<file path="config.mk">
export PLATFORM = asap7
export DESIGN_NAME = edit_controller
export DESIGN_NICKNAME = d
export VERILOG_FILES = /design/src/rtl/clock_ui_pkg.sv /design/src/rtl/key_debounce.sv /design/src/rtl/edit_controller.sv
export SDC_FILE = /design/constraint.sdc
export NUM_CORES = 1
export LEC_CHECK = 0
export BUFFER_PORTS_ARGS = -buffer_cell BUFx2_ASAP7_75t_R
export CORE_MARGIN = 0.5
export CORE_UTILIZATION = 39
export CORNER = BC
export DETAILED_ROUTE_END_ITERATION = 16
export HOLD_SLACK_MARGIN = 3.0
export SYNTH_ARGS = -nofsm -noshare
export SYNTH_HDL_FRONTEND = slang
export SYNTH_SLANG_ARGS = --single-unit
</file>
<file path="constraint.sdc">
# times in ps, capacitances in fF
create_clock -name Clk -period 540 [get_ports Clk]
set_input_delay 27 -clock Clk [delete_from_list [all_inputs] [get_ports Clk]]
set_output_delay 27 -clock Clk [all_outputs]
set_load 1 [all_outputs]
</file>
<file path="src/rtl/clock_ui_pkg.sv">
// Shared types and constants for the clock user-interface blocks:
// controller state, display page codes and edit-cursor limits.
package clock_ui_pkg;

    typedef enum logic [0:0] {
        VIEW = 1'b0,
        EDIT = 1'b1
    } uiState_t;

    localparam logic [1:0] DISP_TIME  = 2'd0;
    localparam logic [1:0] DISP_DATE  = 2'd1;
    localparam logic [1:0] DISP_ALARM = 2'd2;

    localparam logic [2:0] CUR_FIRST = 3'd5;
    localparam logic [2:0] CUR_LAST  = 3'd0;

    function automatic logic [1:0] nextDisp(input logic [1:0] disp);
        return (disp >= DISP_ALARM) ? DISP_TIME : disp + 2'd1;
    endfunction

    // Cursor walks from the seconds-units digit leftwards, then wraps.
    function automatic logic [2:0] nextCur(input logic [2:0] cur);
        return (cur == CUR_LAST) ? CUR_FIRST : cur - 3'd1;
    endfunction

endpackage

</file>
<file path="src/rtl/key_debounce.sv">
// One active-low board key: 2-flop synchronizer, stability counter and
// registered one-cycle press/release pulses derived from the debounced level.
module key_debounce #(
    parameter int DEBOUNCE_CYCLES = 50
) (
    input  logic Clk,
    input  logic Rst_n,
    input  logic keyRaw_n,
    output logic keyLevel,
    output logic pressPulse,
    output logic releasePulse
);
    localparam int CW = $clog2(DEBOUNCE_CYCLES + 1);

    logic          syncA;
    logic          syncB;
    logic          levelPrev;
    logic [CW-1:0] cntReg;

    always_ff @(posedge Clk or negedge Rst_n) begin
        if (!Rst_n) begin
            syncA        <= 1'b1;
            syncB        <= 1'b1;
            keyLevel     <= 1'b1;
            levelPrev    <= 1'b1;
            cntReg       <= '0;
            pressPulse   <= 1'b0;
            releasePulse <= 1'b0;
        end else begin
            syncA        <= keyRaw_n;
            syncB        <= syncA;
            levelPrev    <= keyLevel;
            pressPulse   <= levelPrev & ~keyLevel;
            releasePulse <= ~levelPrev & keyLevel;
            // Any cycle where the synchronized value agrees restarts the count.
            if (syncB != keyLevel) begin
                if (cntReg == CW'(DEBOUNCE_CYCLES - 1)) begin
                    keyLevel <= syncB;
                    cntReg   <= '0;
                end else begin
                    cntReg <= cntReg + 1'b1;
                end
            end else begin
                cntReg <= '0;
            end
        end
    end

endmodule

</file>
<file path="src/rtl/edit_controller.sv">
// Three-key clock UI controller: KEY3 short/long press handles page and edit
// navigation, KEY1/KEY2 issue increment/decrement pulses while editing.
module edit_controller
    import clock_ui_pkg::*;
#(
    parameter int DEBOUNCE_CYCLES = 50,
    parameter int LONG_CYCLES     = 1000,
    parameter int TIMEOUT_TICKS   = 10
) (
    input  logic       Clk,
    input  logic       Rst_n,
    input  logic [2:0] KEY_n,
    input  logic       tick,
    output logic       editMode,
    output logic [2:0] editCur,
    output logic [1:0] disMode,
    output logic       incPulse,
    output logic       decPulse
);
    localparam int HW = $clog2(LONG_CYCLES + 1);
    localparam int TW = $clog2(TIMEOUT_TICKS + 1);

    logic [2:0] keyLevel;
    logic [2:0] keyPress;
    logic [2:0] keyRelease;

    genvar gi;
    generate
        for (gi = 0; gi < 3; gi++) begin : gKey
            key_debounce #(
                .DEBOUNCE_CYCLES(DEBOUNCE_CYCLES)
            ) uKey (
                .Clk         (Clk),
                .Rst_n       (Rst_n),
                .keyRaw_n    (KEY_n[gi]),
                .keyLevel    (keyLevel[gi]),
                .pressPulse  (keyPress[gi]),
                .releasePulse(keyRelease[gi])
            );
        end
    endgenerate

    logic unusedKeys;
    assign unusedKeys = ^{keyLevel[1:0], keyRelease[1:0]};

    // Hold counter saturates, so a long press fires exactly once per hold and
    // its eventual release is not mistaken for a short press.
    logic [HW-1:0] holdReg;
    logic          longEvent;
    logic          shortEvent;

    assign longEvent  = !keyLevel[2] && (holdReg == HW'(LONG_CYCLES - 1));
    assign shortEvent = keyRelease[2] && (holdReg != HW'(LONG_CYCLES));

    always_ff @(posedge Clk or negedge Rst_n) begin
        if (!Rst_n) begin
            holdReg <= '0;
        end else if (keyRelease[2]) begin
            holdReg <= '0;
        end else if (!keyLevel[2] && (holdReg != HW'(LONG_CYCLES))) begin
            holdReg <= holdReg + 1'b1;
        end
    end

    uiState_t      stateReg, stateNext;
    logic [TW-1:0] tmoReg, tmoNext;
    logic [2:0]    curNext;
    logic [1:0]    dispNext;
    logic          incNext, decNext;
    logic          keyEvent;

    assign keyEvent = |keyPress;
    assign editMode = (stateReg == EDIT);

    always_ff @(posedge Clk or negedge Rst_n) begin
        if (!Rst_n) begin
            stateReg <= VIEW;
            tmoReg   <= '0;
            editCur  <= CUR_FIRST;
            disMode  <= DISP_TIME;
            incPulse <= 1'b0;
            decPulse <= 1'b0;
        end else begin
            stateReg <= stateNext;
            tmoReg   <= tmoNext;
            editCur  <= curNext;
            disMode  <= dispNext;
            incPulse <= incNext;
            decPulse <= decNext;
        end
    end

    always_comb begin
        stateNext = stateReg;
        tmoNext   = tmoReg;
        curNext   = editCur;
        dispNext  = disMode;
        incNext   = 1'b0;
        decNext   = 1'b0;
        case (stateReg)
            VIEW: begin
                tmoNext = '0;
                if (longEvent) begin
                    stateNext = EDIT;
                    curNext   = CUR_FIRST;
                end else if (shortEvent) begin
                    dispNext = nextDisp(disMode);
                end
            end
            EDIT: begin
                // Simultaneous up and down cancel each other but still count as activity.
                incNext = keyPress[0] & ~keyPress[1];
                decNext = keyPress[1] & ~keyPress[0];
                if (keyEvent) begin
                    tmoNext = '0;
                end else if (tick && (tmoReg != TW'(TIMEOUT_TICKS))) begin
                    tmoNext = tmoReg + 1'b1;
                end
                if ((tmoReg == TW'(TIMEOUT_TICKS)) || longEvent) begin
                    stateNext = VIEW;
                    curNext   = CUR_FIRST;
                    tmoNext   = '0;
                    incNext   = 1'b0;
                    decNext   = 1'b0;
                end else if (shortEvent) begin
                    curNext = nextCur(editCur);
                end
            end
            default: begin
                stateNext = VIEW;
            end
        endcase
    end

endmodule

</file>
==> metrics.txt, run 1 <==
total leakage power=18.6 nW; Core Region=91.3 sq um; DR WL/cell=1.28 microns; Initial Utilization=0.406; worst r2r path cells=5; Final period util=0.393; yosys synthesis warning count=1; post-placement setup slack=331 ps; Yosys top cell by area=DFFASRHQNx1; Placement Rows=35; busiest metal layer after global routing=M2; R2R Setup Slk=328 ps; Final Max Slew Viols=0; clock skew after layout=4.61 ps; number of different library cells in the post-synthesis netlist=26; antenna diode count=0; launching point of the worst reg2reg path=holdReg[1]; DR pass1 iterations=2; clock buffers created by TritonCTS=5; commonest non-fill, non-tap cells in the layout=56 x DFFASRHQNx1, 56 x TIEHIx1, 32 x INVx1; Setup crit end kind=register; Critical Path End=holdReg[9]; startpoint of the worst setup timing path=holdReg[1]; clock network latency to the later pin of the worst-skew pair=43 ps; type of the worst setup path=reg -> reg; Antenna Nets Post-Route=0; share of cells above drive strength 1=0.233; portion of total power attributed to the clock network=0.387; synthesized netlist cell count=229; post-synthesis sequential element count=56; largest buffer count on any clock path=2; clock slew seen by the registers of the worst setup and hold paths=37 ps; Final GP Congestion=0.504; maximum number of pins on one net before global-route repair=57; most area-consuming cells after synthesis=DFFASRHQNx1 57%, AND3x1 5.9%, NAND2x1 5.0%; post-synthesis sequential area ratio=0.573; final count of hold timing violations=0; wirelength, routed=491 microns; min Tclk post-route=212 ps; Seq pwr share=0.524; CTS H-tree depth=2; max-capacitance violation count=0; CTS Hold Buffers Added=9; global routing usage summed across all routing layers=0.0577; RSZ-0062 raised after global routing=no; Final Setup Violations=0; critical hold path startpoint=tick; Mapped Area=37.0 sq um; kind of start point of the critical path=register; clock sink count=56; cell at the root of the clock tree=BUFx2; setup tns final=0 ps; result of the run=finished clean; number of nets at the end of the flow=318; vertical extent of the die=10.7 microns; Worst Max-Slew Pin Slew=213 ps; layout overhead on the synthesized area=18.1%; Post-route DRC=0; GRT M3 Usage=0.118; IR drop worst, VDD=0.00140 V; Syn Area/Cell=0.162 sq um; I/O pins=14; critical register-to-register path endpoint=holdReg[9]; buffers inserted during post-CTS setup optimization=0; wire length of the first global-routing pass=863 microns; M4 usage=0.0165; via count of the first global-routing pass=2016; net switching share of the total power=0.332; Crit path arrival time=247 ps; initial DRC count=46; average vias per placed instance=5.67; die span in x=10.7 microns; Yosys top cell area share=0.573; switching power of the nets=64.0 uW; total global routing overflow=0; post-cts gate resize count=0; CP Data Required Time=575 ps; maximum fanout encountered on the critical timing path=6; clock tree from TritonCTS=built; post-detail-place hpwl=345 microns; path category of the worst min-delay check=in -> reg; worst slew margin relative to its limit=0.334; power per cell area=4410 mW/mm^2; total via count after detailed routing=2170; achievable frequency=4720 MHz; minimum setup slack in the final design=328 ps; design internal power=129 uW; Port Buffers=13; Logic pwr share=0.088; Global Route M2 Usage=0.135; total die area=115 sq um
per-layer routing:
layer | up-vias | wire length (microns)
M1 | 863 | -
M2 | 1249 | 212
M3 | 46 | 249
M4 | 12 | 22
M5 | 0 | 7
M6 | 0 | 0
M7 | - | 0
power groups by stage:
stage / clock, mW / combinational [mW] / sequential (mW)
floorplan: 0 / 0.0111 / 0.104
CTS: 0.0769 / 0.0171 / 0.101
detailed placement: 0 / 0.0157 / 0.104
finish: 0.0747 / 0.0170 / 0.101
global route: 0.0803 / 0.0183 / 0.101
global placement: 0 / 0.0156 / 0.104
cell usage after synthesis (all sizes together):
cell type,count
AND2,14
AND3,25
AND4,5
AO21,3
AO22,2
AO31,1
AOI21,3
AOI211,2
BUF,1
DFFASRHQN,56
INV,33
NAND2,21
NOR2,6
NOR3,1
OA21,4
OA211,2
OAI21,7
OR2,8
OR3,12
OR4,4
OR5,5
TIEHI,1
XNOR2,3
XOR2,10
how the worst min path moves through the flow:
stage,end,slack (ps),cells past startpoint
2_1_floorplan,editCur[0],1,0
3_3_place_gp,gKey[0].uKey.syncA,28,1
3_5_place_dp,gKey[0].uKey.syncA,28,1
4_1_cts,tmoReg[1],6,3
5_1_grt,tmoReg[1],6,3
6_report,tmoReg[1],7,3
critical path, cell delays in order (launching register included):
cell and delay [ps]:
DFFASRHQNx1 64, OR4x1 35, OR4x1 37, OR3x1 27
XOR2x2 26, AND2x4 13
logic make-up (layout without fill, tap and decap cells):
group,after synthesis,count (layout),share of synthesized area
AND/OR/NAND/NOR,101,101,0.250
buffers and inverters,34,63,0.0413
other,1,56,0.00118
XOR/XNOR,13,13,0.0563
flip-flops,56,56,0.573
AO/OA/AOI/OAI,24,24,0.0787
final cells by class:
class | count | area [sq um]
Clock buffer | 6 | 0.539
Clock inverter | 2 | 0.175
Fill cell | 478 | 47.6
Inverter | 33 | 1.46
Multi-Input combinational cell | 138 | 14.2
Sequential cell | 56 | 21.2
Tap cell | 70 | 2.04
Tie cell | 56 | 2.45
Timing Repair Buffer | 22 | 1.60
flip-flops by register name (all words and copies together) (netlist names), 2 cells and up:
register / flops
gKey.uKey.pressPulse: 3
tmoReg: 4
gKey.uKey.syncA: 3
gKey.uKey.syncB: 3
gKey.uKey.keyLevel: 3
gKey.uKey.cntReg: 18
gKey.uKey.levelPrev: 3
editCur: 3
disMode: 2
holdReg: 10
per-stage QoR:
step	power (mW)	std cells	area (sq um)	utilization	hold slack [ps]
after floorplan	0.115	284	39.5	-	1.21
after global placement	0.120	366	42.4	0.464	28.0
after detailed placement	0.120	366	42.4	0.464	28.1
after CTS	0.195	383	43.7	0.479	6.15
after global routing	0.200	383	43.7	0.479	5.72
final	0.193	383	43.7	0.479	7.31
(Power assumes the default switching activity.)
==> inputs of run 2 (changes only) <==
==> constraint.sdc (replaced) <==
# times in ps, capacitances in fF
create_clock -name Clk -period 180 [get_ports Clk]
set_input_delay 9 -clock Clk [delete_from_list [all_inputs] [get_ports Clk]]
set_output_delay 9 -clock Clk [all_outputs]
set_load 1 [all_outputs]
==> metrics.txt, run 2 (same netlist as run 1, synthesis figures left out) <==
clock sink count=56 (unchanged); path category of the worst min-delay check=in -> reg; clock slew seen by the registers of the worst setup and hold paths=38 ps (about the same); share of cells above drive strength 1=0.331 (+0.0973); Final period util=1.02 (+0.623); vertical extent of the die=10.7 microns (unchanged); minimum setup slack in the final design=-2.81 ps (-331 ps); total global routing overflow=0 (unchanged); DR pass1 iterations=2 (unchanged); Crit path arrival time=215 ps (-31 ps); maximum number of pins on one net before global-route repair=19 (-67%); Worst Max-Slew Pin Slew=45.8 ps (-167 ps); worst slew margin relative to its limit=0.857 (+0.522); Antenna Nets Post-Route=0 (unchanged); max-capacitance violation count=0 (unchanged); clock tree from TritonCTS=built; initial DRC count=49 (+6.5%); Post-route DRC=0 (unchanged); largest buffer count on any clock path=2 (unchanged); result of the run=complete, but fails checks; layout overhead on the synthesized area=28.8%; average vias per placed instance=5.58 (-1.6%); Largest register FFs=18 (unchanged); maximum fanout encountered on the critical timing path=2 (-4); commonest non-fill, non-tap cells in the layout=56 x DFFASRHQNx1, 56 x TIEHIx1, 37 x BUFx2; wirelength, routed=549 microns (+12%); min Tclk post-route=183 ps (-29.2 ps); number of inserted filler cells in the final layout=496 (+3.8%); I/O pins=14 (unchanged); post-detail-place hpwl=394 microns (+14%); CTS H-tree depth=2 (unchanged); achievable frequency=5470 MHz (+16%); Final Setup Violations=1 (+1); Core Region=91.3 sq um (unchanged); Setup crit end kind=register; final count of hold timing violations=0 (unchanged); Port Buffers=13 (unchanged); clock buffers created by TritonCTS=5 (unchanged); die span in x=10.7 microns (unchanged); setup tns final=-2.81 ps (-2.81 ps); antenna diode count=0 (unchanged); clock network latency to the later pin of the worst-skew pair=44 ps (about the same); via count of the first global-routing pass=2233 (+11%); CP Data Required Time=212 ps (-362 ps); Initial Utilization=0.406 (unchanged); total die area=115 sq um (unchanged); Largest regs=gKey.uKey.cntReg (18), holdReg (10), tmoReg (4); total leakage power=23.3 nW (+25%); type of the worst setup path=reg -> reg; Placement Rows=35 (unchanged); global routing usage summed across all routing layers=0.0650 (+0.00728); wire length of the first global-routing pass=958 microns (+11%); Final GP Congestion=0.520 (+3.2%); IR drop worst, VDD=0.00465 V (+230%); clock skew after layout=4.24 ps (-0.365 ps); Final Power=614 uW (+220%); number of nets at the end of the flow=359 (+13%); power per cell area=12900 mW/mm^2 (+190%); Final Max Slew Viols=0 (unchanged); largest reg by FF count=gKey.uKey.cntReg; RSZ-0062 raised after global routing=yes; kind of start point of the critical path=register; violations in the final reports=setup timing; DR WL/cell=1.29 microns (+1.0%); cell at the root of the clock tree=BUFx2; total via count after detailed routing=2365 (+9.0%)
==> run 2: final cells by class <==
class / instances / area (sq um) / share of cell area
Tap cell: 70 / 2.04 / 0.0428
Tie cell: 56 / 2.45 / 0.0513
Clock inverter: 2 / 0.408 / 0.00855
Inverter: 33 / 1.47 / 0.0308
Multi-Input combinational cell: 138 / 14.4 / 0.301
Clock buffer: 6 / 0.598 / 0.0125
Timing Repair Buffer: 63 / 5.16 / 0.108
Sequential cell: 56 / 21.2 / 0.445
==> run 2: final timing paths <==
path                                    start                 end  slack, ps  cells after the start
min in group asynchronous               Rst_n          editCur[1]          9                      5
hold reg to reg            gKey[2].uKey.syncA  gKey[2].uKey.syncB         30                      1
hold / removal                       KEY_n[0]  gKey[0].uKey.syncA          7                      5
setup / recovery                   holdReg[0]          holdReg[9]         -3                      5
setup reg to reg                   holdReg[0]          holdReg[9]         -3                      5
max in group asynchronous               Rst_n  gKey[2].uKey.syncB        127                      5
==> run 2: critical path, cell delays in order, from the launching register on <==
cell and delay (ps):
DFFASRHQNx1 48, OR4x1 31, OR4x1 30, OR3x1 24
XOR2x2 25, AND2x4 13
==> run 2: routing by layer <==
layer	global-route usage	wire length (microns)	up-vias
M1	-	-	945
M3	0.138	284	69
M5	0.0145	8	0
M4	0.0176	34	10
M7	0	0	-
M6	0	0	0
M2	0.147	222	1341
==> run 2: stage by stage <==
stage	cell area (sq um)	std cells	hold WS (ps)	setup WS, ps	utilization
3_5_place_dp	44.9	393	10.1	0.0633	0.491
3_3_place_gp	44.9	393	10.0	1.95	0.491
4_1_cts	47.5	422	4.15	-3.60	0.520
5_1_grt	47.7	424	3.09	-8.73	0.523
6_report	47.7	424	6.63	-2.81	0.523
2_1_floorplan	39.5	284	-16.8	-21.2	-
==> run 2: repair_timing <==
item	in CTS	in global routing
setup buffers	3	1
endpoints found under the setup margin	4	8
gates resized for setup	1	1
endpoints found under the hold margin	61	1
hold buffers	18	1
gates cloned	0	0
pin swaps	4	8
==> run 2: report_power, final <==
part	switching (mW)	internal (mW)
clock	0.157	0.0869
combinational	0.0384	0.0336
sequential	0.00567	0.293
total	0.201	0.413
==> inputs of run 3 (changes only) <==
--- a/config.mk
+++ b/config.mk
@@ -11,6 +11,9 @@
 export CORNER = BC
 export DETAILED_ROUTE_END_ITERATION = 16
 export HOLD_SLACK_MARGIN = 3.0
+export SLEW_MARGIN = 40
 export SYNTH_ARGS = -nofsm -noshare
 export SYNTH_HDL_FRONTEND = slang
+export SYNTH_HIERARCHICAL = 1
+export SYNTH_MINIMUM_KEEP_SIZE = 0
 export SYNTH_SLANG_ARGS = --single-unit
==> metrics.txt, run 3 <==
wirelength, routed=542 microns (-1.3%); achievable frequency=5100 MHz (-6.8%); violations in the final reports=setup timing; final count of hold timing violations=0 (unchanged); cell area after layout=47.5 sq um (-0.40%); critical register-to-register path endpoint=holdReg[9]; average vias per placed instance=5.69 (+2.0%); Final GP Congestion=0.490 (-5.8%); Largest regs=gKey.uKey/cntReg (18), holdReg (10), tmoReg (4); share of cells above drive strength 1=0.315 (-0.0153); clock network latency to the later pin of the worst-skew pair=44 ps (about the same); Final Power=581 uW (-5.4%); final standard cell count with taps included and fillers excluded=421 (-0.71%); CTS H-tree depth=2 (unchanged); launching point of the worst reg2reg path=gKey[2].uKey/keyLevel; max-capacitance violation count=0 (unchanged); path category of the worst min-delay check=in -> reg; Crit path arrival time=227 ps (+12 ps); worst-path cell chain=INVx2 -> OR4x1 -> OR4x1 -> OR4x1 -> XOR2x2 -> AND2x2; vertical extent of the die=10.9 microns (+1.2%); minimum setup slack in the final design=-16.1 ps (-13.2 ps); total via count after detailed routing=2396 (+1.3%); maximum fanout encountered on the critical timing path=3 (+1); switching power of the nets=204 uW (+1.9%); Final period util=1.09 (+0.0736); Worst Max-Slew Pin Slew=48.8 ps (+3.02 ps); Final Setup Violations=12 (+11); result of the run=complete, but fails checks; initial DRC count=101 (+110%); most frequent cell on the critical path=OR4x1; routed wl M4=26 microns (-24%); net switching share of the total power=0.352 (+0.0250); Post-route DRC=0 (unchanged); Multi-input gate area=14.9 sq um (+3.5%); clock buffers created by TritonCTS=5 (unchanged); post-placement setup slack=-18.0 ps (-18.0 ps); number of inserted filler cells in the final layout=512 (+3.2%); R2R Setup Slk=-16 ps (-13 ps); layout overhead on the synthesized area=24.9%; power per cell area=12200 mW/mm^2 (-5.0%); wire length of the first global-routing pass=990 microns (+3.3%); Antenna Nets Post-Route=0 (unchanged); clock slew seen by the registers of the worst setup and hold paths=38 ps (about the same); type of the worst setup path=reg -> reg; worst r2r path cells=6 (+1); critical path buffer and inverter count=1 (+1); clock tree from TritonCTS=built; Critical Path End=holdReg[9]; WL M3=292 microns (+2.8%); kind of start point of the critical path=register; CP Data Required Time=211 ps (about the same); largest reg by FF count=gKey.uKey/cntReg; number of nets at the end of the flow=354 (-1.4%); design internal power=376 uW (-8.9%); post-detailed-placement cell area=44.8 sq um (about the same); DP Cell Count=388 (-1.3%); synthesized netlist cell count=235 (+2.6%); global routing usage summed across all routing layers=0.0616 (-0.00340); largest buffer count on any clock path=2 (unchanged); storage element area=21.2 sq um (unchanged); Seq pwr share=0.526 (+0.040); max incr delay on CP=51 ps (+2 ps); Crit. path cell count=6 (+1); Logic pwr share=0.113 (-0.004); post-detail-place hpwl=399 microns (+1.3%); Syn Area/Cell=0.162 sq um (about the same); via count of the first global-routing pass=2274 (+1.8%); Largest register FFs=18 (unchanged); total die area=118 sq um (+2.5%); yosys synthesis warning count=35 (+34); DR pass1 iterations=2 (unchanged); slowest CP cell=DFFASRHQNx1; IR drop worst, VDD=0.00511 V (+9.8%); DR WL/cell=1.29 microns (-0.57%); Core Region=95.5 sq um (+4.6%); kind of cell adding the most delay to the critical path=simple AND/OR/NAND/NOR gates; antenna diode count=0 (unchanged); clock skew after layout=4.30 ps (+0.0537 ps); Setup crit end kind=register; commonest non-fill, non-tap cells in the layout=56 x DFFASRHQNx1, 56 x TIEHIx1, 37 x BUFx2; Port Buffers=13 (unchanged); Final Max Slew Viols=0 (unchanged); worst slew margin relative to its limit=0.847 (-0.00945); wire length on M2=213 microns (-4.1%); die span in x=10.9 microns (+1.2%); Mapped Area=38.1 sq um (+2.7%); Placement Rows=36 (+2.9%); total leakage power=23.5 nW (+1.0%); total global routing overflow=0 (unchanged); cell at the root of the clock tree=BUFx2; RSZ-0062 raised after global routing=yes; I/O pins=14 (unchanged); Initial Utilization=0.398 (-0.00723); maximum number of pins on one net before global-route repair=23 (+4); startpoint of the worst setup timing path=gKey[2].uKey/keyLevel; portion of total power attributed to the clock network=0.361 (-0.036); min Tclk post-route=196 ps (+13.2 ps); clock sink count=56 (unchanged)
[run 3: per-layer routing]
metal	track usage	part of all wire	vias to the layer above
M7	0	0	-
M3	0.128	0.54	66
M2	0.141	0.39	1371
M4	0.0167	0.048	12
M6	0	0	0
M5	0.0153	0.018	0
M1	-	-	947
[run 3: metrics by stage]
step | utilization | hold slack [ps] | TNS (ps)
finish | 0.498 | 7.36 | -99.6
global placement | 0.469 | 10.0 | -54.5
global route | 0.498 | 4.85 | -182
floorplan | - | -16.8 | -203
CTS | 0.495 | 5.63 | -92.9
detailed placement | 0.469 | 10.1 | -62.6
[run 3: layout make-up]
class	count	share of cell area
timing repair buffer	58	0.101
clock buffer	5	0.00767
tap	72	0.0442
tie	56	0.0515
clock inverter	3	0.00583
multi-input combinational	138	0.313
sequential	56	0.446
inverter	33	0.0307
[run 3: worst min path at each step]
stage                         from                 end  slack, ps  cells past startpoint
after floorplan              Rst_n          editCur[0]        -17                      0
final                     KEY_n[0]  gKey[0].uKey/syncA          7                      5
after global placement    KEY_n[2]  gKey[2].uKey/syncA         10                      1
after CTS                 KEY_n[2]  gKey[2].uKey/syncA          6                      5
after detailed placement  KEY_n[1]  gKey[1].uKey/syncA         10                      1
after global routing      KEY_n[0]  gKey[0].uKey/syncA          5                      5
[run 3: worst reg2reg max path, stage by stage, from the launching register on]
cell,delay [ps]
DFFASRHQNx1,51
INVx2,8
OR4x1,28
OR4x1,31
OR4x1,28
XOR2x2,25
AND2x2,14
[run 3: what timing repair did]
item	CTS	global route
resized for setup	1	3
hold buffers	19	0
setup buffers	4	2
pin swaps	8	2
hold endpoints to repair	48	0
endpoints found under the setup margin	10	16
[run 3: power groups by stage]
stage | sequential (mW) | clock [mW] | combinational [mW]
floorplan | 0.312 | 0 | 0.0443
global placement | 0.315 | 0 | 0.0561
detailed placement | 0.315 | 0 | 0.0565
CTS | 0.305 | 0.215 | 0.0653
global route | 0.307 | 0.228 | 0.0697
finish | 0.305 | 0.210 | 0.0656
